This design was run with a modified .lib file in place of the original IHP SG13G2 PDK's. Gate delays, capacitances and power were changed (see the excerpt below), so these are not the results of the original IHP SG13G2. The PDK's .lef, .gds and wire RC files are unchanged.

===== config.mk =====
export PLATFORM = ihp-sg13g2
export DESIGN_NAME = fb_port_arbiter
export DESIGN_NICKNAME = d
export VERILOG_FILES = /design/src/rtl/fb_port_arbiter.sv
export SDC_FILE = /design/constraint.sdc
export NUM_CORES = 1
export LEC_CHECK = 0
export BUFFER_PORTS_ARGS = -buffer_cell sg13g2_buf_2
export CAP_MARGIN = 5
export CELL_PAD_IN_SITES_DETAIL_PLACEMENT = 1
export CELL_PAD_IN_SITES_GLOBAL_PLACEMENT = 1
export CORE_MARGIN = 17
export CORE_UTILIZATION = 46
export CTS_BUF_LIST = sg13g2_buf_4 sg13g2_buf_8 sg13g2_buf_16
export CTS_CLUSTER_SIZE = 6
export DETAILED_ROUTE_END_ITERATION = 16
export LIB_FILES = /design/modified/sg13g2_stdcell_typ_1p20V_25C.lib
export PLACE_DENSITY = 0.78
export RECOVER_POWER = 25
export SETUP_SLACK_MARGIN = 0.02
export SYNTH_ARGS = -nofsm -noshare
export SYNTH_HDL_FRONTEND = slang
export SYNTH_SLANG_ARGS = --single-unit

===== constraint.sdc =====
create_clock -name iClk -period 1.1 [get_ports iClk]
set_clock_uncertainty 0.15 [all_clocks]
set_input_delay 0.22 -clock iClk [delete_from_list [all_inputs] [get_ports iClk]]
set_output_delay 0.22 -clock iClk [all_outputs]
set_load 0.02 [all_outputs]

===== src/rtl/fb_port_arbiter.sv =====
// Frame-buffer port arbiter: display scan-out reads take the single RAM port during
// active video, and posted writer requests drain from a small queue during blanking.
module fb_port_arbiter #(
    parameter int ADDR_W   = 19,
    parameter int DATA_W   = 12,
    parameter int FB_SIZE  = 307200,
    parameter int RD_LAT   = 1,
    parameter int WQ_DEPTH = 8
) (
    input  logic                          iClk,
    input  logic                          iRst,
    input  logic                          iDE,
    input  logic                          iHS,
    input  logic                          iVS,
    input  logic [ADDR_W-1:0]             iPos,
    input  logic                          iWrValid,
    input  logic [ADDR_W-1:0]             iWrAddr,
    input  logic [DATA_W-1:0]             iWrData,
    output logic                          oWrReady,
    input  logic                          iErrClr,
    output logic                          oMemEn,
    output logic                          oMemWe,
    output logic [ADDR_W-1:0]             oMemAddr,
    output logic [DATA_W-1:0]             oMemWrData,
    input  logic [DATA_W-1:0]             iMemRdData,
    output logic [DATA_W-1:0]             oPixData,
    output logic                          oPixDE,
    output logic                          oPixHS,
    output logic                          oPixVS,
    output logic [$clog2(WQ_DEPTH):0]     oWqLevel,
    output logic                          oAddrErr
);

    localparam int PTR_W  = $clog2(WQ_DEPTH);
    localparam int LVL_W  = PTR_W + 1;
    localparam int PIPE_L = RD_LAT + 2;
    localparam logic [LVL_W-1:0]  LVL_FULL = LVL_W'(WQ_DEPTH);
    localparam logic [ADDR_W:0]   FB_LIMIT = (ADDR_W + 1)'(FB_SIZE);

    logic [ADDR_W-1:0] wqAddrMem [WQ_DEPTH];
    logic [DATA_W-1:0] wqDataMem [WQ_DEPTH];

    logic [PTR_W-1:0]  wrPtrReg;
    logic [PTR_W-1:0]  rdPtrReg;
    logic [LVL_W-1:0]  levelReg;
    logic              addrErrReg;
    logic              memEnReg;
    logic              memWeReg;
    logic [ADDR_W-1:0] memAddrReg;
    logic [DATA_W-1:0] memWrDataReg;
    logic [DATA_W-1:0] pixDataReg;
    logic [PIPE_L-1:0] deLine;
    logic [PIPE_L-1:0] hsLine;
    logic [PIPE_L-1:0] vsLine;

    logic inRange;
    logic doAccept;
    logic doPush;
    logic doPop;
    logic errSet;

    // Ready is forced low while reset is held so the writer cannot post into a dead queue.
    assign oWrReady = iRst && (levelReg != LVL_FULL);
    assign inRange  = {1'b0, iWrAddr} < FB_LIMIT;
    assign doAccept = iWrValid && oWrReady;
    assign doPush   = doAccept && inRange;
    assign errSet   = doAccept && !inRange;
    assign doPop    = !iDE && (levelReg != '0);

    always_ff @(posedge iClk) begin
        if (doPush) begin
            wqAddrMem[wrPtrReg] <= iWrAddr;
            wqDataMem[wrPtrReg] <= iWrData;
        end
    end

    always_ff @(posedge iClk or negedge iRst) begin
        if (!iRst) begin
            wrPtrReg     <= '0;
            rdPtrReg     <= '0;
            levelReg     <= '0;
            addrErrReg   <= 1'b0;
            memEnReg     <= 1'b0;
            memWeReg     <= 1'b0;
            memAddrReg   <= '0;
            memWrDataReg <= '0;
        end else begin
            if (doPush) wrPtrReg <= wrPtrReg + PTR_W'(1);
            if (doPop)  rdPtrReg <= rdPtrReg + PTR_W'(1);
            case ({doPush, doPop})
                2'b10:   levelReg <= levelReg + LVL_W'(1);
                2'b01:   levelReg <= levelReg - LVL_W'(1);
                default: levelReg <= levelReg;
            endcase
            if (errSet)       addrErrReg <= 1'b1;
            else if (iErrClr) addrErrReg <= 1'b0;
            // Display read always wins; a pop only happens when the beam is idle.
            if (iDE) begin
                memEnReg   <= 1'b1;
                memWeReg   <= 1'b0;
                memAddrReg <= iPos;
            end else if (doPop) begin
                memEnReg     <= 1'b1;
                memWeReg     <= 1'b1;
                memAddrReg   <= wqAddrMem[rdPtrReg];
                memWrDataReg <= wqDataMem[rdPtrReg];
            end else begin
                memEnReg <= 1'b0;
                memWeReg <= 1'b0;
            end
        end
    end

    always_ff @(posedge iClk or negedge iRst) begin
        if (!iRst) begin
            deLine[0] <= 1'b0;
            hsLine[0] <= 1'b1;
            vsLine[0] <= 1'b1;
        end else begin
            deLine[0] <= iDE;
            hsLine[0] <= iHS;
            vsLine[0] <= iVS;
        end
    end

    genvar gi;
    generate
        for (gi = 1; gi < PIPE_L; gi++) begin : gDelay
            always_ff @(posedge iClk or negedge iRst) begin
                if (!iRst) begin
                    deLine[gi] <= 1'b0;
                    hsLine[gi] <= 1'b1;
                    vsLine[gi] <= 1'b1;
                end else begin
                    deLine[gi] <= deLine[gi-1];
                    hsLine[gi] <= hsLine[gi-1];
                    vsLine[gi] <= vsLine[gi-1];
                end
            end
        end
    endgenerate

    // RAM word for a read issued RD_LAT+1 edges ago is valid now; capture it alongside the final DE stage.
    always_ff @(posedge iClk or negedge iRst) begin
        if (!iRst)                  pixDataReg <= '0;
        else if (deLine[PIPE_L-2])  pixDataReg <= iMemRdData;
        else                        pixDataReg <= '0;
    end

    assign oMemEn     = memEnReg;
    assign oMemWe     = memWeReg;
    assign oMemAddr   = memAddrReg;
    assign oMemWrData = memWrDataReg;
    assign oPixData   = pixDataReg;
    assign oPixDE     = deLine[PIPE_L-1];
    assign oPixHS     = hsLine[PIPE_L-1];
    assign oPixVS     = vsLine[PIPE_L-1];
    assign oWqLevel   = levelReg;
    assign oAddrErr   = addrErrReg;

endmodule


===== ihp-sg13g2_excerpts/config.mk =====
# Excerpt of ihp-sg13g2/config.mk
# A value set with ?= is a default, which the design's own settings replace.
export DONT_USE_CELLS += \
sg13g2_lgcp_1 \
sg13g2_sighold \
sg13g2_slgcp_1 \
sg13g2_dfrbp_2
export IO_PLACER_V ?= Metal2
export IO_PLACER_H ?= Metal3
export MIN_ROUTING_LAYER    ?= Metal2
export MAX_ROUTING_LAYER    ?= Metal5

===== ihp-sg13g2_excerpts/tech.lef =====
# Excerpt of ihp-sg13g2/lef/sg13g2_tech.lef
LAYER Metal1
  TYPE ROUTING ;
  DIRECTION HORIZONTAL ;
  PITCH 0.42 ;
  WIDTH 0.16 ;
END Metal1
LAYER Metal2
  TYPE ROUTING ;
  DIRECTION VERTICAL ;
  PITCH 0.48 ;
  WIDTH 0.20 ;
END Metal2
LAYER Metal3
  TYPE ROUTING ;
  DIRECTION HORIZONTAL ;
  PITCH 0.42 ;
  WIDTH 0.20 ;
END Metal3
LAYER Metal4
  TYPE ROUTING ;
  DIRECTION VERTICAL ;
  PITCH 0.48 ;
  WIDTH 0.20 ;
END Metal4
LAYER Metal5
  TYPE ROUTING ;
  DIRECTION HORIZONTAL ;
  PITCH 0.42 ;
  WIDTH 0.20 ;
END Metal5
# Excerpt of ihp-sg13g2/lef/sg13g2_stdcell.lef
SITE CoreSite
  CLASS CORE ;
  SIZE 0.48 BY 3.78 ;
END CoreSite

===== ihp-sg13g2_excerpts/setRC.tcl =====
# Excerpt of ihp-sg13g2/setRC.tcl
# kohm/um and pF/um, for estimates until the routed wires are extracted.
set_layer_rc -layer Metal2 -resistance 2.53519E-03 -capacitance 1.69121E-04
set_layer_rc -layer Metal3 -resistance 1.54329E-03 -capacitance 1.82832E-04
set_layer_rc -layer Metal4 -resistance 6.31424E-04 -capacitance 1.66454E-04
set_layer_rc -layer Metal5 -resistance 6.84051E-04 -capacitance 8.57431E-05
set_wire_rc -signal -resistance 2.07259E-03 -capacitance 1.73072E-04
set_wire_rc -clock -resistance 2.48603E-03 -capacitance 1.44812E-04

===== ihp-sg13g2_excerpts/modified/cells.lib =====
/* modified .lib: these are not the original PDK's values */
/* An excerpt, not the whole library; the values are the modified ones that the flow read. It holds,
   for a selection of cell families, the type with the most total area after synthesis of the first
   run. It also covers part of the worst setup path after synthesis of the first run. Some of that
   path's arcs have their delay table, with only the index points near the path's slews and loads.
   Of an arc's conditions, only those that set its delay on the path are kept. Further tables are
   examples, with their first few index points only. Everything else is left out. */
/* /design/modified/sg13g2_stdcell_typ_1p20V_25C.lib (modified) */
library (sg13g2_stdcell_typ_1p20V_25C) {
  delay_model : table_lookup;
  capacitive_load_unit (1,pf);
  leakage_power_unit : "1pW";
  time_unit : "1ns";
  voltage_unit : "1V";
  nom_voltage : 1.2;
  power_lut_template (POWER_7x7ds1) {
    variable_1 : input_transition_time;
    variable_2 : total_output_net_capacitance;
  }
  lu_table_template (TIMING_DELAY_7x7ds1) {
    variable_1 : input_net_transition;
    variable_2 : total_output_net_capacitance;
  }
  power_lut_template (passive_POWER_7x1ds1) {
    variable_1 : input_transition_time;
  }
  cell (sg13g2_a21oi_1) {
    area : 9.072;
    cell_leakage_power : 220.941;
    pin (Y) {
      direction : "output";
      function : "!((A1*A2)+B1)";
      max_capacitance : 0.3;
    }
    pin (A1) {
      direction : "input";
      capacitance : 0.00304406;
    }
    pin (A2) {
      direction : "input";
      capacitance : 0.00307998;
    }
    pin (B1) {
      direction : "input";
      capacitance : 0.00290707;
    }
  }
  cell (sg13g2_a21oi_2) {
    area : 14.5152;
    pin (Y) {
      direction : "output";
      function : "!((A1*A2)+B1)";
      max_capacitance : 0.6;
      timing () {
        related_pin : "A2";
        timing_sense : negative_unate;
        timing_type : combinational;
        cell_rise (TIMING_DELAY_7x7ds1) {
          index_1 ("0.0966, 0.174, 0.3294");
          index_2 ("0.001, 0.0468, 0.078");
          values ( \
            "0.0447727, 0.124748, 0.176308", \
            "0.053885, 0.140614, 0.192702", \
            "0.0655745, 0.16864, 0.224004" \
          );
        }
      }
    }
    pin (A1) {
      direction : "input";
      capacitance : 0.00587117;
    }
    pin (A2) {
      direction : "input";
      capacitance : 0.00614108;
    }
    pin (B1) {
      direction : "input";
      capacitance : 0.00569651;
    }
  }
  cell (sg13g2_and2_1) {
    area : 9.072;
    cell_leakage_power : 174.765;
    pin (X) {
      direction : "output";
      function : "(A*B)";
      max_capacitance : 0.3;
    }
    pin (A) {
      direction : "input";
      capacitance : 0.00264426;
    }
    pin (B) {
      direction : "input";
      capacitance : 0.00263756;
    }
  }
  cell (sg13g2_and4_2) {
    area : 16.3296;
    pin (X) {
      direction : "output";
      function : "(A*B*C*D)";
      max_capacitance : 0.6;
      timing () {
        related_pin : "D";
        timing_sense : positive_unate;
        timing_type : combinational;
        cell_rise (TIMING_DELAY_7x7ds1) {
          index_1 ("0.0186, 0.0966");
          index_2 ("0.001, 0.0468");
          values ( \
            "0.16631, 0.264272", \
            "0.194634, 0.292965" \
          );
        }
      }
    }
    pin (A) {
      direction : "input";
      capacitance : 0.00246862;
    }
    pin (B) {
      direction : "input";
      capacitance : 0.00259228;
    }
    pin (C) {
      direction : "input";
      capacitance : 0.00259001;
    }
    pin (D) {
      direction : "input";
      capacitance : 0.00259698;
    }
  }
  cell (sg13g2_buf_16) {
    area : 45.36;
    cell_leakage_power : 2078.09;
    pin (X) {
      direction : "output";
      function : "A";
      max_capacitance : 4.8;
      internal_power () {
        related_pin : "A";
        rise_power (POWER_7x7ds1) {
          index_1 ("0.0186, 0.0966");
          index_2 ("0.001, 0.3744");
          values ( \
            "0.0798398, 0.0888484", \
            "0.0785843, 0.0848371" \
          );
        }
      }
    }
    pin (A) {
      direction : "input";
      capacitance : 0.0218239;
    }
  }
  cell (sg13g2_buf_8) {
    area : 23.5872;
    pin (X) {
      direction : "output";
      function : "A";
      max_capacitance : 2.4;
      timing () {
        related_pin : "A";
        timing_sense : positive_unate;
        timing_type : combinational;
        cell_rise (TIMING_DELAY_7x7ds1) {
          index_1 ("0.0186, 0.0966");
          index_2 ("0.001, 0.1872");
          values ( \
            "0.0368745, 0.0849493", \
            "0.0618278, 0.110679" \
          );
        }
      }
    }
    pin (A) {
      direction : "input";
      capacitance : 0.0109642;
    }
  }
  cell (sg13g2_dfrbpq_1) {
    area : 48.9888;
    cell_leakage_power : 678.986;
    pin (Q) {
      direction : "output";
      function : "IQ";
      max_capacitance : 0.3;
      timing () {
        related_pin : "CLK";
        timing_sense : non_unate;
        timing_type : rising_edge;
        cell_rise (TIMING_DELAY_7x7ds1) {
          index_1 ("0.0186, 0.0966, 0.174");
          index_2 ("0.001, 0.0234");
          values ( \
            "0.0969134, 0.137365", \
            "0.120207, 0.161015", \
            "0.136122, 0.176855" \
          );
        }
      }
    }
    pin (CLK) {
      direction : "input";
      capacitance : 0.00274198;
      internal_power () {
        rise_power (passive_POWER_7x1ds1) {
          index_1 ("0.0186, 0.0966");
          values ( \
            "0.00938978, 0.00906142" \
          );
        }
      }
    }
    pin (D) {
      direction : "input";
      capacitance : 0.00140542;
    }
    pin (RESET_B) {
      direction : "input";
      capacitance : 0.00503579;
    }
    ff (IQ,IQN) {
      clear : "RESET_B'";
      clocked_on : "CLK";
      next_state : "D";
    }
  }
  cell (sg13g2_inv_1) {
    area : 5.4432;
    cell_leakage_power : 86.9444;
    pin (Y) {
      direction : "output";
      function : "!(A)";
      max_capacitance : 0.3;
      timing () {
        related_pin : "A";
        timing_sense : negative_unate;
        timing_type : combinational;
        cell_rise (TIMING_DELAY_7x7ds1) {
          index_1 ("0.0186, 0.0966, 0.174");
          index_2 ("0.001, 0.0234");
          values ( \
            "0.0203591, 0.0840479", \
            "0.0394351, 0.126105", \
            "0.0489647, 0.15942" \
          );
        }
      }
    }
    pin (A) {
      direction : "input";
      capacitance : 0.00286745;
    }
  }
  cell (sg13g2_mux2_1) {
    area : 18.144;
    cell_leakage_power : 214.315;
    pin (X) {
      direction : "output";
      function : "(!S*A0)+(S*A1)";
      max_capacitance : 0.3;
      timing () {
        related_pin : "S";
        timing_sense : negative_unate;
        timing_type : combinational;
        when : "(A0 * !A1)";
        cell_fall (TIMING_DELAY_7x7ds1) {
          index_1 ("0.0186, 0.0966");
          index_2 ("0.001, 0.0234");
          values ( \
            "0.148309, 0.219012", \
            "0.184031, 0.254657" \
          );
        }
      }
      internal_power () {
        related_pin : "S";
        rise_power (POWER_7x7ds1) {
          index_1 ("0.0186, 0.0966");
          index_2 ("0.001, 0.0234");
          values ( \
            "0.0144321, 0.0150372", \
            "0.0142868, 0.0148613" \
          );
        }
      }
    }
    pin (A0) {
      direction : "input";
      capacitance : 0.00350349;
    }
    pin (A1) {
      direction : "input";
      capacitance : 0.00363461;
    }
    pin (S) {
      direction : "input";
      capacitance : 0.00636339;
    }
  }
  cell (sg13g2_nand2b_1) {
    area : 9.072;
    cell_leakage_power : 239.229;
    pin (Y) {
      direction : "output";
      function : "!(!A_N*B)";
      max_capacitance : 0.3;
      timing () {
        related_pin : "A_N";
        timing_sense : positive_unate;
        timing_type : combinational;
        cell_rise (TIMING_DELAY_7x7ds1) {
          index_1 ("0.0186, 0.0966");
          index_2 ("0.001, 0.0234");
          values ( \
            "0.0354211, 0.0799428", \
            "0.0580999, 0.10301" \
          );
        }
      }
    }
    pin (A_N) {
      direction : "input";
      capacitance : 0.00284757;
    }
    pin (B) {
      direction : "input";
      capacitance : 0.00384222;
    }
  }
  cell (sg13g2_nor2_1) {
    area : 7.2576;
    pin (Y) {
      direction : "output";
      function : "!(A+B)";
      max_capacitance : 0.3;
      timing () {
        related_pin : "A";
        timing_sense : negative_unate;
        timing_type : combinational;
        cell_rise (TIMING_DELAY_7x7ds1) {
          index_1 ("0.0186, 0.0966");
          index_2 ("0.001, 0.0234, 0.039");
          values ( \
            "0.0281051, 0.115854, 0.176006", \
            "0.0439591, 0.136707, 0.197061" \
          );
        }
      }
    }
    pin (A) {
      direction : "input";
      capacitance : 0.00282783;
    }
    pin (B) {
      direction : "input";
      capacitance : 0.00271473;
    }
  }
  cell (sg13g2_nor2b_1) {
    area : 9.072;
    cell_leakage_power : 251.398;
    pin (Y) {
      direction : "output";
      function : "!(A+!B_N)";
      max_capacitance : 0.3;
    }
    pin (A) {
      direction : "input";
      capacitance : 0.00271884;
    }
    pin (B_N) {
      direction : "input";
      capacitance : 0.00210731;
    }
  }
  cell (sg13g2_o21ai_1) {
    area : 9.072;
    cell_leakage_power : 198.825;
    pin (Y) {
      direction : "output";
      function : "!((A1+A2)*B1)";
      max_capacitance : 0.3;
      timing () {
        related_pin : "B1";
        timing_sense : negative_unate;
        timing_type : combinational;
        when : "(!A1 * A2)";
        cell_fall (TIMING_DELAY_7x7ds1) {
          index_1 ("0.0186, 0.0966");
          index_2 ("0.001, 0.0234");
          values ( \
            "0.0320591, 0.131692", \
            "0.0538846, 0.17315" \
          );
        }
      }
    }
    pin (A1) {
      direction : "input";
      capacitance : 0.00337155;
    }
    pin (A2) {
      direction : "input";
      capacitance : 0.0033406;
    }
    pin (B1) {
      direction : "input";
      capacitance : 0.00320963;
    }
  }
  cell (sg13g2_or3_1) {
    area : 12.7008;
    cell_leakage_power : 123.142;
    pin (X) {
      direction : "output";
      function : "(A+B+C)";
      max_capacitance : 0.3;
      timing () {
        related_pin : "A";
        timing_sense : positive_unate;
        timing_type : combinational;
        cell_rise (TIMING_DELAY_7x7ds1) {
          index_1 ("0.0186, 0.0966, 0.174");
          index_2 ("0.001, 0.0234");
          values ( \
            "0.0406705, 0.0832841", \
            "0.0664285, 0.109291", \
            "0.0839406, 0.127491" \
          );
        }
      }
    }
    pin (A) {
      direction : "input";
      capacitance : 0.00332061;
    }
    pin (B) {
      direction : "input";
      capacitance : 0.00323537;
    }
    pin (C) {
      direction : "input";
      capacitance : 0.00307594;
    }
  }
  cell (sg13g2_tiehi) {
    area : 7.2576;
    cell_leakage_power : 69.0987;
    pin (L_HI) {
      direction : "output";
      function : "1";
    }
  }
  cell (sg13g2_xnor2_1) {
    area : 14.5152;
    cell_leakage_power : 177.238;
    pin (Y) {
      direction : "output";
      function : "!(A^B)";
      max_capacitance : 0.3;
      timing () {
        related_pin : "A";
        timing_sense : non_unate;
        timing_type : combinational;
        cell_rise (TIMING_DELAY_7x7ds1) {
          index_1 ("0.0186, 0.0966, 0.174");
          index_2 ("0.001, 0.0234");
          values ( \
            "0.0326377, 0.111849", \
            "0.0491627, 0.13115", \
            "0.0594283, 0.14782" \
          );
        }
      }
    }
    pin (A) {
      direction : "input";
      capacitance : 0.00702724;
    }
    pin (B) {
      direction : "input";
      capacitance : 0.00636039;
    }
  }
}

# results with the modified .lib
-- After elaboration in Yosys (flattened, before gate mapping)
Memories as Yosys holds them, arrays and structs flattened. A register that Yosys moved wholly into a read port is not among the register bits.
Index checks and enable logic that the tools add are counted.
- register bits: 53
- input bits: 69
- memories kept: 2
- output and inout port bits: 54
- bits in writable memories: 248
- muxes and demuxes: 11
- equality and inequality tests: 3
- $add $sub $neg: 4
- reduce and logical (&&, ||, !) cells: 13
- magnitude comparators: 1
- bitwise gates (word level): 1
- memory list (memory ; words ; bits a word ; read ports ; clocked after memory_dff ; wr ports ; line ; text):
    wqAddrMem ; 8 ; 19 ; 1 ; 0 ; 1 ; 40 ; logic [ADDR_W-1:0] wqAddrMem [WQ_DEPTH];
    wqDataMem ; 8 ; 12 ; 1 ; 1 ; 1 ; 41 ; logic [DATA_W-1:0] wqDataMem [WQ_DEPTH];
- operator list (kind ; number):
    19-bit two-way mux ; 2
    19-bit < comparator (second input constant) ; 1
    12-bit two-way mux ; 1
    4-bit case mux with 2 select lines ; 1
    1-bit two-way mux ; 7
    3-bit by 1-bit adder with 3-bit output (second input constant) ; 2
    2-bit nonzero test ; 3
    1-bit logical AND ; 5
    4-bit by 1-bit adder with 4-bit output (second input constant) ; 1
    4-bit != test (second input constant) ; 1
    4-bit nonzero test ; 1
    4-bit by 1-bit subtractor with 4-bit output (second input constant) ; 1
    1-bit logical NOT ; 3
    2-bit by 1-bit == test with 1-bit output (second input constant) ; 1
    2-bit == test (second input constant) ; 1
    2-bit AND reduction ; 1
    1-bit NOT ; 1

-- Depth between registers and ports, before layout
Gate-level depths: netlist of the first run.
- word-level depth: 6
- mapped depth: 10
- depth with buffers taken out: 5

-- Worst setup path after synthesis of the first run
Ideal clock, no wire load.
- kind: input port to flip-flop
- start: input iWrAddr[17]
- end: memory wqAddrMem[7][0]
- buffers on the path: 4
- arrival time: 0.979 ns
- setup slack: -0.105 ns
- stages on the path: 9
- cells stage by stage: buf_8 nor2_1 o21ai_1 a21oi_2 buf_8 and4_2 buf_8 buf_16 mux2_1
- word-level cells in the longest chain between the ends: 4
- RTL lines (element ; line ; text):
    from (decl) ; 17 ; input logic [ADDR_W-1:0] iWrAddr,
    19-bit < comparator ; 64 ; assign inRange = {1'b0, iWrAddr} < FB_LIMIT;
    1-bit logical AND ; 66 ; assign doPush = doAccept && inRange;
    1-bit two-way mux ; 71 ; if (doPush) begin
    1-bit two-way mux (not written as such) ; 72 ; wqAddrMem[wrPtrReg] <= iWrAddr;
    to (decl) ; 40 ;
No other way between the ends.

-- Worst setup path after layout of the first run
- start: input iRst
- end: memory wqAddrMem[7][12]
- word-level cells in the longest chain between the ends: 5
- RTL lines (element ; line ; text):
    from (decl) ; 11 ; input logic iRst,
    1-bit logical AND ; 63 ; assign oWrReady = iRst && (levelReg != LVL_FULL);
    1-bit logical AND ; 65 ; assign doAccept = iWrValid && oWrReady;
    1-bit logical AND ; 66 ;
    1-bit two-way mux ; 71 ;
    1-bit two-way mux (not written as such) ; 72 ;
No other way between the ends.

-- Cells and area after synthesis of the first run, for the excerpt's cell types
- instances and area (cell type ; number ; area (um2)):
    dfrbpq_1 ; 313 ; 15333.5
    mux2_1 ; 243 ; 4409.0
    buf_16 ; 14 ; 635.0
    a21oi_1 ; 65 ; 589.7
    buf_8 ; 25 ; 589.7
    nor2b_1 ; 33 ; 299.4
    o21ai_1 ; 25 ; 226.8
    nand2b_1 ; 22 ; 199.6
    nor2_1 ; 18 ; 130.6
    and2_1 ; 14 ; 127.0
    xnor2_1 ; 7 ; 101.6
    inv_1 ; 9 ; 49.0
    a21oi_2 ; 2 ; 29.0
    and4_2 ; 1 ; 16.3
    or3_1 ; 1 ; 12.7
    tiehi ; 1 ; 7.3
    types not in the excerpt (17) ; 157 ; 3236.9
    total ; 950 ; 25993.1

-- Cell delays on the worst setup path before layout of the first run
Ideal clock, no wire load.
- kind: input port to flip-flop
- input arrival: 0.2200 ns
- arcs (cell type ; arc ; edges ; slew at the input (ns) ; load capacitance (pF) ; arc delay (ns) ; output arrival (ns)):
    buf_8 ; A to X ; fall to fall ; 0.0000 ; 0.0310 ; 0.0427 ; 0.2627
    nor2_1 ; A to Y ; fall to rise ; 0.0175 ; 0.0033 ; 0.0369 ; 0.2996
    o21ai_1 ; B1 to Y ; rise to fall ; 0.0306 ; 0.0157 ; 0.1029 ; 0.4025
    a21oi_2 ; A2 to Y ; fall to rise ; 0.1142 ; 0.0112 ; 0.0649 ; 0.4674
    buf_8 ; A to X ; rise to rise ; 0.0468 ; 0.0337 ; 0.0544 ; 0.5218
    and4_2 ; D to X ; rise to rise ; 0.0207 ; 0.0112 ; 0.1888 ; 0.7106
    buf_8 ; A to X ; rise to rise ; 0.0575 ; 0.0730 ; 0.0680 ; 0.7786
    buf_16 ; A to X ; rise to rise ; 0.0333 ; 0.0642 ; 0.0499 ; 0.8286
    mux2_1 ; S to X ; rise to fall ; 0.0201 ; 0.0014 ; 0.1503 ; 0.9789
- arrival time: 0.9789 ns
- required time: 0.8739 ns
- setup slack: -0.1050 ns

# results with the modified .lib
==> results of run 1 <==
[synth_stat cells, drive strengths merged]
master | n | area (um^2)
and4 | 3 | 45.4
xor2 | 1 | 14.5
nand2b | 22 | 200
or2 | 1 | 10.9
dfrbpq | 313 | 15300
o21ai | 25 | 227
or3 | 1 | 12.7
inv | 10 | 56.2
nand3 | 6 | 54.4
a221oi | 3 | 43.5
xnor2 | 7 | 102
mux4 | 62 | 2360
and3 | 5 | 63.5
nor2 | 18 | 131
nor3 | 3 | 27.2
nor4 | 1 | 10.9
nand2 | 3 | 21.8
nand4 | 1 | 10.9
nor2b | 33 | 299
mux2 | 248 | 4510
tiehi | 1 | 7.26
buf | 102 | 1710
a21oi | 67 | 619
and2 | 14 | 127
[final cells by class]
class	count	share of cell area (%)
clock buffers	65	8.20
clock inverters	2	0.0486
inverters	10	0.167
multi-input cells	524	26.5
flip-flops and latches	313	45.7
tie cells	248	5.36
repair buffers	321	14.0
[where the power goes]
group / internal [uW] / switching (uW) / total [uW]
clock: 8700 / 4110 / 12800
combinational: 9880 / 4470 / 14400
sequential: 18800 / 2060 / 20900
[kinds of logic (layout without fill, tap and decap cells)]
logic type             Yosys count  count (layout)
AND/OR/NAND/NOR                111             111
buffers and inverters          112             398
AO/OA/AOI/OAI                   95              95
multiplexers                   310             310
flip-flops                     313             313
other                            1             248
XOR/XNOR                         8               8
[through the flow]
step	power (uW)	worst slack, ns
6_report	48000	-0.0159
2_1_floorplan	31500	-0.0784
3_5_place_dp	34800	-0.213
3_3_place_gp	34400	-0.185
5_1_grt	49800	-0.0807
4_1_cts	47900	-0.0279
[critical path: stages]
cell	delay [ns]
buf_2	0.06
and2_1	0.11
o21ai_1	0.06
buf_2	0.06
a21oi_2	0.08
and4_2	0.22
buf_8	0.08
buf_16	0.05
mux2_1	0.16
[registers in the layout (all words and copies together), names as in the netlist, 2 cells and up]
| name | cells |
|---|---|
| deLine | 2 |
| hsLine | 2 |
| oMemAddr | 19 |
| oMemWrData | 12 |
| oPixData | 12 |
| oWqLevel | 4 |
| rdPtrReg | 3 |
| vsLine | 2 |
| wqAddrMem | 152 |
| wqDataMem | 96 |
| wrPtrReg | 3 |
[worst max path at each step]
| stage | end | slack (ns) | cells after the start |
|---|---|---|---|
| 6_report | wqAddrMem[7][12]$_DFFE_PP_ | -0.02 | 9 |
| 5_1_grt | wqAddrMem[4][5]$_DFFE_PP_ | -0.08 | 9 |
| 4_1_cts | wqAddrMem[7][12]$_DFFE_PP_ | -0.03 | 8 |
| 3_5_place_dp | wqAddrMem[7][7]$_DFFE_PP_ | -0.21 | 9 |
| 3_3_place_gp | wqAddrMem[7][5]$_DFFE_PP_ | -0.19 | 9 |
| 2_1_floorplan | wqAddrMem[7][0]$_DFFE_PP_ | -0.08 | 9 |
[metal layers]
| layer | up-vias | global-route usage (%) | wire [um] |
|---|---|---|---|
| Metal1 | 4530 | - | - |
| Metal2 | 4005 | 20.9 | 28200 |
| Metal3 | 48 | 13.8 | 21500 |
| Metal4 | 0 | 0 | 280 |
| Metal5 | - | 0 | 0 |
[repair_timing]
item,4_1_cts,5_1_grt
endpoints found under the setup margin,191,272
resized for setup,21,49
hold buffers,29,1
pin swaps,5,3
setup buffers,10,17
hold endpoints to repair,29,1
[cells in the final DEF, fill, tap and decap left out, types with 3 or more instances in the layout]
| master | Yosys | routed |
|---|---|---|
| buf_1 | 53 | 78 |
| mux4_1 | 62 | 62 |
| buf_4 | 1 | 6 |
| nand3_1 | 6 | 6 |
| and2_1 | 14 | 14 |
| nor2b_1 | 33 | 33 |
| buf_8 | 25 | 43 |
| tiehi | 1 | 248 |
| mux2_2 | 5 | 5 |
| buf_16 | 14 | 89 |
| o21ai_1 | 25 | 25 |
| nor2_1 | 18 | 17 |
| inv_1 | 9 | 10 |
| and3_2 | 3 | 3 |
| nand2_1 | 3 | 3 |
| mux2_1 | 243 | 243 |
| a21oi_1 | 65 | 65 |
| a221oi_1 | 3 | 3 |
| buf_2 | 9 | 140 |
| nand2b_1 | 22 | 20 |
| dfrbpq_1 | 313 | 311 |
| dlygate4sd3_1 | 0 | 30 |
| xnor2_1 | 7 | 7 |
==> flow_metrics.py, run 1 <==
metrics = {
    "placed_design": {
        "dp_hpwl_um": 34000,
        "portBuffers": 122,
        "gp_congestion": 0.475,
        "place_inst": 1361,
        "dpl-instance-area_um2": 29200,
    },
    "sta": {
        "rsz0062_at_grt": "yes",
        "worst_slack_ns": -0.0159,
        "tightest_slew_ns": 0.170,
        "hold_viol": 0,
        "clock.fmax_mhz": 896,
        "whs_ns": 0.000203,
        "tns_ns": -0.178,
        "max-slew-margin-rel_pct": 93.2,
        "drv_slew": 0,
        "fanout_violations": 0,
        "finalSetupViolations": 29,
        "layout_min_cycle_time_ns": 1.12,
        "period_share_pct": 101,
    },
    "hold_path": {
        "hold_start": "deLine[1]$_DFF_PN0_",
        "hp-class": "flop to flop",
        "hold_end": "oPixDE$_DFF_PN0_",
        "holdPathStages": 0,
    },
    "routing": {
        "via_per_inst": 5.79,
        "vias": 8583,
        "drt-initial-drc-count": 309,
        "wl_per_cell_um": 33.6,
        "firstDrtPassIters": 4,
        "wl_um": 49900,
        "antenna_left": 0,
        "drc_errors": 0,
    },
    "outcome": {
        "violations": "negative setup slack",
        "status": "complete, but fails checks",
    },
    "synth": {
        "ys_ff_latch": 313,
        "synth.distinct_cells": 33,
        "ys_seq_area_share_pct": 59.0,
        "syn_inst": 950,
        "synthMuxAreaShare_pct": 26.4,
        "synth_comb_area_leader": "multiplexers",
        "yosys_warnings": 1,
        "syn_area_per_cell_um2": 27.4,
        "synth-xor-area-share_pct": 0.447,
        "synthesis.area_um2": 26000,
        "synth-simple-area-share_pct": 3.90,
        "synth_compound_area_share_pct": 3.42,
    },
    "die": {
        "die-width_um": 272,
        "ios": 123,
        "die_area_um2": 73800,
        "die_h_um": 272,
        "fp.coreArea_um2": 55600,
        "taps": 0,
        "num_rows": 62,
        "initial_core_util_pct": 46.8,
    },
    "critical_path": {
        "rrSetupSlack_ns": -0.02,
        "worstPathMaxFanout": 7,
        "setup.worst_path.start": "iRst",
        "crit_arrival_ns": 1.11,
        "r2r_start": "oWqLevel[1]$_DFFE_PN0P_",
        "endpoint_kind": "flop",
        "startpoint_type": "input port",
        "worstReg2RegEnd": "wqAddrMem[7][12]$_DFFE_PP_",
        "worstSetupPathType": "input port to flop",
        "required_ns": 1.09,
        "r2r_cells": 8,
    },
    "grt": {
        "first_global_vias": 9706,
        "grt_max_degree": 9,
        "grt_usage_pct": 8.49,
        "antenna_found_initial": 0,
        "grt_first_pass_wirelength_um": 73500,
        "grt-ovfl-total": 0,
    },
    "clocking": {
        "cts_tree": "built",
        "cts-buffers-inserted": 62,
        "insertion_delay_ns": 0.22,
        "cts_sinks": 313,
        "htreeDepth": 3,
        "cts_root_buffer": "buf_8",
        "clock_path_buffers": 3,
        "clkSlewWorstSetupHoldPaths_ns": 0.02,
    },
    "power_and_ir_drop": {
        "cellLeakagePower_uw": 1.92,
        "power_density_nw_per_um2": 1430,
        "worst_ir_drop_vdd_mv": 21.0,
    },
    "layout": {
        "post-route-util_pct": 60.4,
        "drive_above_1_share_pct": 20.1,
        "fin_cells": 1483,
        "multi_input_area_um2": 8910,
        "stdcell_area_um2": 33600,
        "ff_latch_area_um2": 15300,
        "diodes": 0,
        "final_nets": 1549,
        "area_growth_pct": 29.2,
        "num-fill-cells": 3015,
    },
    "job": {
        "drv_cap": 0,
    },
}
No activity file was read; power rests on OpenSTA's default activity.
==> run 2: changes to the inputs <==
--- a/config.mk
+++ b/config.mk
@@ -5,12 +5,13 @@
 export SDC_FILE = /design/constraint.sdc
 export NUM_CORES = 1
 export LEC_CHECK = 0
+export ABC_AREA = 1
 export BUFFER_PORTS_ARGS = -buffer_cell sg13g2_buf_2
 export CAP_MARGIN = 5
 export CELL_PAD_IN_SITES_DETAIL_PLACEMENT = 1
 export CELL_PAD_IN_SITES_GLOBAL_PLACEMENT = 1
 export CORE_MARGIN = 17
-export CORE_UTILIZATION = 46
+export CORE_UTILIZATION = 44
 export CTS_BUF_LIST = sg13g2_buf_4 sg13g2_buf_8 sg13g2_buf_16
 export CTS_CLUSTER_SIZE = 6
 export DETAILED_ROUTE_END_ITERATION = 16
# results with the modified .lib
==> run 2 against run 1 <==
Combinational power fell by 11%. Via count rose by 37%. Register-to-register slack improved by 0.07 ns. Clock-buffer cell count did not move. Critical path depth fell by 1. The flow now finishes without violations. Sequential cell count did not move. Cell area rose by 1.9%. Non-clock buffer count rose by 56. Largest cell class unchanged. Synthesized cell count rose by 54%. Highest routed layer unchanged. Core utilization fell by 4.5 points. Area after synthesis rose by 5.4%. Worst setup slack improved by 0.048 ns.
==> flow_metrics.py, run 2 <==
metrics = {
    "sta": {
        "fanout_violations": 0,
        "finalSetupViolations": 0,
        "rsz0062_at_grt": "yes",
        "drv_slew": 0,
        "layout_min_cycle_time_ns": 1.07,
        "clock.fmax_mhz": 937,
        "period_share_pct": 97.1,
        "tightest_slew_ns": 0.282,
        "max-slew-margin-rel_pct": 88.8,
        "hold_viol": 0,
        "tns_ns": 0,
        "worst_slack_ns": 0.0324,
    },
    "synth": {
        "synth_compound_area_share_pct": 16.1,
        "synthMuxAreaShare_pct": 0,
        "syn_area_per_cell_um2": 18.7,
        "synth-main-ff-cell": "dfrbpq_1",
        "synth.distinct_cells": 28,
        "synthesis.area_um2": 27400,
        "synth.most_common_cell": "dfrbpq_1",
        "synth-simple-area-share_pct": 18.2,
        "ys_ff_latch": 313,
        "synth_top_area_cell": "dfrbpq_1",
        "synth_top_area_share_pct": 56.0,
        "netlist_top_cells_count": "dfrbpq_1 (313), a21oi_1 (202), nor2_1 (163)",
        "synth_area_leaders": "dfrbpq_1 (56%), a21oi_1 (6.7%), a21oi_2 (6.3%)",
        "ys_seq_area_share_pct": 56.0,
        "yosys_warnings": 1,
        "synth_comb_area_leader": "simple AND/OR/NAND/NOR gates",
        "syn_inst": 1466,
        "synth-xor-area-share_pct": 0.477,
    },
    "grt": {
        "grt_usage_pct": 9.71,
        "grt_max_degree": 9,
        "grt_first_pass_wirelength_um": 92500,
        "first_global_vias": 12700,
        "antenna_found_initial": 0,
        "grt-ovfl-total": 0,
    },
    "clocking": {
        "insertion_delay_ns": 0.22,
        "clkSlewWorstSetupHoldPaths_ns": 0.02,
        "cts_sinks": 313,
        "cts_tree": "built",
        "cts-buffers-inserted": 62,
        "clock_path_buffers": 3,
        "htreeDepth": 3,
        "cts_root_buffer": "buf_8",
    },
    "routing": {
        "drc_errors": 0,
        "wl_per_cell_um": 29.3,
        "vias": 11700,
        "antenna_left": 0,
        "wl_um": 60100,
        "via_per_inst": 5.72,
        "drt-initial-drc-count": 619,
        "firstDrtPassIters": 4,
    },
    "die": {
        "die_h_um": 284,
        "die_area_um2": 80400,
        "die-width_um": 284,
        "num_rows": 65,
        "ios": 123,
        "initial_core_util_pct": 44.8,
        "taps": 0,
        "fp.coreArea_um2": 61200,
    },
    "layout": {
        "largest_reg_flops": 152,
        "fin_cells": 2050,
        "ff_latch_area_um2": 15300,
        "area_growth_pct": 24.9,
        "num-fill-cells": 3902,
        "final_common_cell": "dfrbpq_1",
        "diodes": 0,
        "drive_above_1_share_pct": 25.7,
        "final_nets": 2116,
        "stdcell_area_um2": 34200,
        "multi_input_area_um2": 9550,
        "most-common-layout-cells": "dfrbpq_1 (313), tiehi (248), a21oi_1 (202), nor2_1 (161), buf_2 (140)",
        "top_register": "wqAddrMem",
    },
    "critical_path": {
        "setup.worst_path.start": "iDE",
        "critPathMostFrequentCell": "nand2_1",
        "worstSetupEndpoint": "oMemAddr[18]$_DFFE_PN0P_",
        "r2r_start": "oWqLevel[1]$_DFFE_PN0P_",
        "worstPathMaxFanout": 7,
        "worst_path_max_delay_cell": "dlygate4sd3_1",
        "worstSetupPathType": "input port to flop",
        "critPathMaxStageDelay_ns": 0.25,
        "rrSetupSlack_ns": 0.05,
        "worstReg2RegEnd": "wqAddrMem[2][14]$_DFFE_PP_",
        "r2r_cells": 11,
        "worstPathCellList": "dlygate4sd3_1, buf_2, inv_2, nand2_1, inv_4, buf_1, nand3_1, nand2_1",
        "crit_arrival_ns": 1.07,
        "required_ns": 1.10,
        "startpoint_type": "input port",
        "endpoint_kind": "flop",
    },
    "power_and_ir_drop": {
        "worst_ir_drop_vdd_mv": 23.5,
        "power_density_nw_per_um2": 1370,
        "cellLeakagePower_uw": 2.26,
    },
    "placed_design": {
        "place_inst": 1938,
        "dpl-instance-area_um2": 30800,
        "portBuffers": 122,
        "dp_slack_ns": -0.103,
        "dp_hpwl_um": 44000,
        "gp_congestion": 0.462,
    },
    "hold_path": {
        "hp-class": "flop to flop",
        "holdPathStages": 2,
    },
    "job": {
        "drv_cap": 0,
    },
    "outcome": {
        "status": "finished clean",
    },
}
==> run 2: kinds of logic after synthesis <==
group	Yosys count
AND/OR/NAND/NOR	571
AO/OA/AOI/OAI	398
flip-flops	313
buffers and inverters	174
XOR/XNOR	9
other	1
==> run 2: how the worst min path moves through the flow <==
stage | from | end | slack, ns
after floorplan | deLine[0]$_DFF_PN0_ | deLine[1]$_DFF_PN0_ | -0.04
after global placement | deLine[0]$_DFF_PN0_ | deLine[1]$_DFF_PN0_ | -0.04
after detailed placement | hsLine[1]$_DFF_PN1_ | oPixHS$_DFF_PN1_ | -0.04
after CTS | iWrValid | oAddrErr$_DFFE_PN0P_ | 0.01
after global routing | iWrValid | oAddrErr$_DFFE_PN0P_ | 0.01
final | wqAddrMem[4][13]$_DFFE_PP_ | wqAddrMem[4][13]$_DFFE_PP_ | 0.03
==> run 2: layout make-up <==
type | instances | share of cell area [%]
sequential | 313 | 44.8
timing repair buffer | 377 | 12.8
inverter | 67 | 1.12
multi-input combinational | 978 | 27.9
clock inverter | 2 | 0.0477
tie | 248 | 5.26
clock buffer | 65 | 8.04
==> run 2: what timing repair did <==
item                                   4_1_cts  5_1_grt
setup buffers                                0        4
hold buffers                                41        0
resized for setup                            0        9
setup endpoints to repair                    0       45
endpoints found under the hold margin       41        0
==> run 2: where the power goes <==
group | internal [uW] | switching [uW]
clock network | 8700 | 4090
logic | 5860 | 6900
registers | 19200 | 2070
total | 33700 | 13100
==> run 2: worst max-delay path: cells and delay by family <==
kind          cells  cell delay [ns]
buf+inv           5             0.58
simple gates      3             0.25
==> run 2: stage by stage <==
step | hold slack [ns] | utilization [%] | total power, uW
after detailed placement | -0.0362 | 50.3 | 33900
final | 0.0296 | 55.9 | 46800
after global routing | 0.0146 | 55.9 | 49100
after floorplan | -0.0374 | - | 29800
after CTS | 0.00994 | 55.9 | 46900
after global placement | -0.0362 | 50.3 | 33200
==> run 2: routing by layer <==
layer | share of wire [%] | vias to the layer above | wire [um] | global-route usage, %
Metal1 | - | 6088 | - | -
Metal2 | 57 | 5522 | 34100 | 25.1
Metal3 | 42 | 125 | 25100 | 14.6
Metal4 | 1.6 | 0 | 941 | 0.171
Metal5 | 0 | - | 0 | 0
==> run 3: changes to the inputs <==
--- a/config.mk
+++ b/config.mk
@@ -17,7 +17,6 @@
 export DETAILED_ROUTE_END_ITERATION = 16
 export LIB_FILES = /design/modified/sg13g2_stdcell_typ_1p20V_25C.lib
 export PLACE_DENSITY = 0.78
-export RECOVER_POWER = 25
 export SETUP_SLACK_MARGIN = 0.02
 export SYNTH_ARGS = -nofsm -noshare
 export SYNTH_HDL_FRONTEND = slang
# results with the modified .lib
==> run 3 against run 2 <==
Maximum frequency shrank 0.26%. Worst setup slack got worse by 0.0027 ns. Highest routed layer is now Metal5. Critical endpoint unchanged. Largest power group unchanged. Register-to-register slack hardly changed. First-iteration DRC count decreased by 1.1%.
==> flow_metrics.py, run 3 (synthesis results as in run 2) <==
metrics = {
    "clocking": {
        "cts_sinks": 313,
        "cts-buffers-inserted": 62,
        "insertion_delay_ns": 0.22,
        "clkSlewWorstSetupHoldPaths_ns": 0.02,
        "cts_tree": "built",
        "clock_path_buffers": 3,
        "htreeDepth": 3,
        "cts_root_buffer": "buf_8",
    },
    "sta": {
        "fanout_violations": 0,
        "drv_slew": 0,
        "tns_ns": 0,
        "max-slew-margin-rel_pct": 88.7,
        "hold_viol": 0,
        "period_share_pct": 97.3,
        "tightest_slew_ns": 0.284,
        "whs_ns": 0.0296,
        "clock.fmax_mhz": 934,
        "finalSetupViolations": 0,
        "rsz0062_at_grt": "yes",
        "layout_min_cycle_time_ns": 1.07,
    },
    "outcome": {
        "status": "finished clean",
    },
    "die": {
        "fp.coreArea_um2": 61200,
        "die_h_um": 284,
        "num_rows": 65,
        "ios": 123,
        "die-width_um": 284,
        "taps": 0,
        "initial_core_util_pct": 44.8,
        "die_area_um2": 80400,
    },
    "critical_path": {
        "path_delay_family": "buffers and inverters",
        "endpoint_kind": "flop",
        "worst_path_max_delay_cell": "dlygate4sd3_1",
        "worstSetupPathType": "input port to flop",
        "critPathMaxStageDelay_ns": 0.25,
        "worstPathMaxFanout": 7,
        "crit_buf_inv": 5,
        "critPathMostFrequentCell": "nand2_1",
        "startpoint_type": "input port",
        "crit_arrival_ns": 1.07,
        "required_ns": 1.10,
        "worstPathCellList": "dlygate4sd3_1, buf_2, inv_2, nand2_1, inv_4, buf_1, nand3_1, nand2_1",
    },
    "grt": {
        "grt-ovfl-total": 0,
        "grt_usage_pct": 9.71,
        "antenna_found_initial": 0,
        "grt_max_degree": 9,
        "first_global_vias": 12700,
        "grt_first_pass_wirelength_um": 92500,
    },
    "power_and_ir_drop": {
        "power.total_uw": 46900,
        "power_density_nw_per_um2": 1370,
        "worst_ir_drop_vdd_mv": 23.5,
        "cellLeakagePower_uw": 2.26,
    },
    "layout": {
        "most-common-layout-cells": "dfrbpq_1 (313), tiehi (248), a21oi_1 (202), buf_2 (170), nor2_1 (161)",
        "largest_reg_flops": 152,
        "area_growth_pct": 25.1,
        "final_common_cell": "dfrbpq_1",
        "drive_above_1_share_pct": 27.1,
        "fin_cells": 2050,
        "num-fill-cells": 3886,
        "diodes": 0,
        "top_register": "wqAddrMem",
        "final_nets": 2116,
    },
    "routing": {
        "drt-initial-drc-count": 612,
        "wl_metal4_um": 925,
        "antenna_left": 0,
        "drc_errors": 0,
        "firstDrtPassIters": 4,
        "wl_metal2_um": 34200,
        "wl_metal3_um": 25000,
        "vias": 11700,
        "wl_per_cell_um": 29.3,
        "wl_um": 60200,
        "via_per_inst": 5.73,
    },
    "placed_design": {
        "dp_hpwl_um": 44000,
        "gp_congestion": 0.462,
        "place_inst": 1938,
        "portBuffers": 122,
    },
    "job": {
        "drv_cap": 0,
    },
    "hold_path": {
        "hp-class": "flop to flop",
    },
}
[run 3: what timing repair did]
item / CTS / global route
hold buffers: 41 / 0
endpoints found under the hold margin: 41 / 0
setup endpoints to repair: 0 / 45
resized for setup: 0 / 9
setup buffers: 0 / 4
[run 3: report_power, final]
group	total, uW	switching (uW)	internal [uW]
Clock	12800	4090	8700
Sequential	21200	2080	19200
Combinational	12800	6910	5920
Total	46900	13100	33800
[run 3: routing by layer]
metal / vias to the layer above / track usage (%) / part of all wire [%]
Metal2: 5512 / 25.1 / 57
Metal4: 2 / 0.171 / 1.5
Metal3: 142 / 14.6 / 42
Metal1: 6090 / - / -
Metal5: - / 0 / 0.14
[run 3: worst paths after layout]
| kind | startpoint | end | slack (ns) | depth (start not counted) |
|---|---|---|---|---|
| hold reg to reg | wqAddrMem[4][13]$_DFFE_PP_ | wqAddrMem[4][13]$_DFFE_PP_ | 0.03 | 2 |
| hold / removal | wqAddrMem[4][13]$_DFFE_PP_ | wqAddrMem[4][13]$_DFFE_PP_ | 0.03 | 2 |
| max in group asynchronous | iRst | wrPtrReg[1]$_DFFE_PN0P_ | 0.27 | 4 |
| min in group asynchronous | iRst | oMemEn$_DFF_PN0_ | 0.13 | 2 |
| setup reg to reg | oWqLevel[1]$_DFFE_PN0P_ | wqAddrMem[2][14]$_DFFE_PP_ | 0.06 | 11 |
| setup / recovery | iDE | oMemAddr[18]$_DFFE_PN0P_ | 0.03 | 8 |
[run 3: cell type report]
class                      instances  area, um^2  area share [%]
sequential                       313       15300            44.7
inverter                          67         383            1.12
clock buffer                      65        2750            8.03
multi-input combinational        978        9550            27.9
timing repair buffer             377        4440            13.0
tie                              248        1800            5.25
clock inverter                     2        16.3          0.0476
[run 3: worst min-delay path: stages, from the launching register on]
cell and delay [ns]:
dfrbpq_1 0.10, nor2_1 0.04, a21oi_1 0.02
[run 3: through the flow]
step           setup slack (ns)  instance area [um^2]  util [%]
2_1_floorplan             0.141                 29200         -
3_5_place_dp             -0.103                 30800      50.3
3_3_place_gp            -0.0771                 30800      50.3
4_1_cts                  0.0335                 34200      55.9
6_report                 0.0297                 34300      56.0
5_1_grt               -0.000979                 34300      56.0
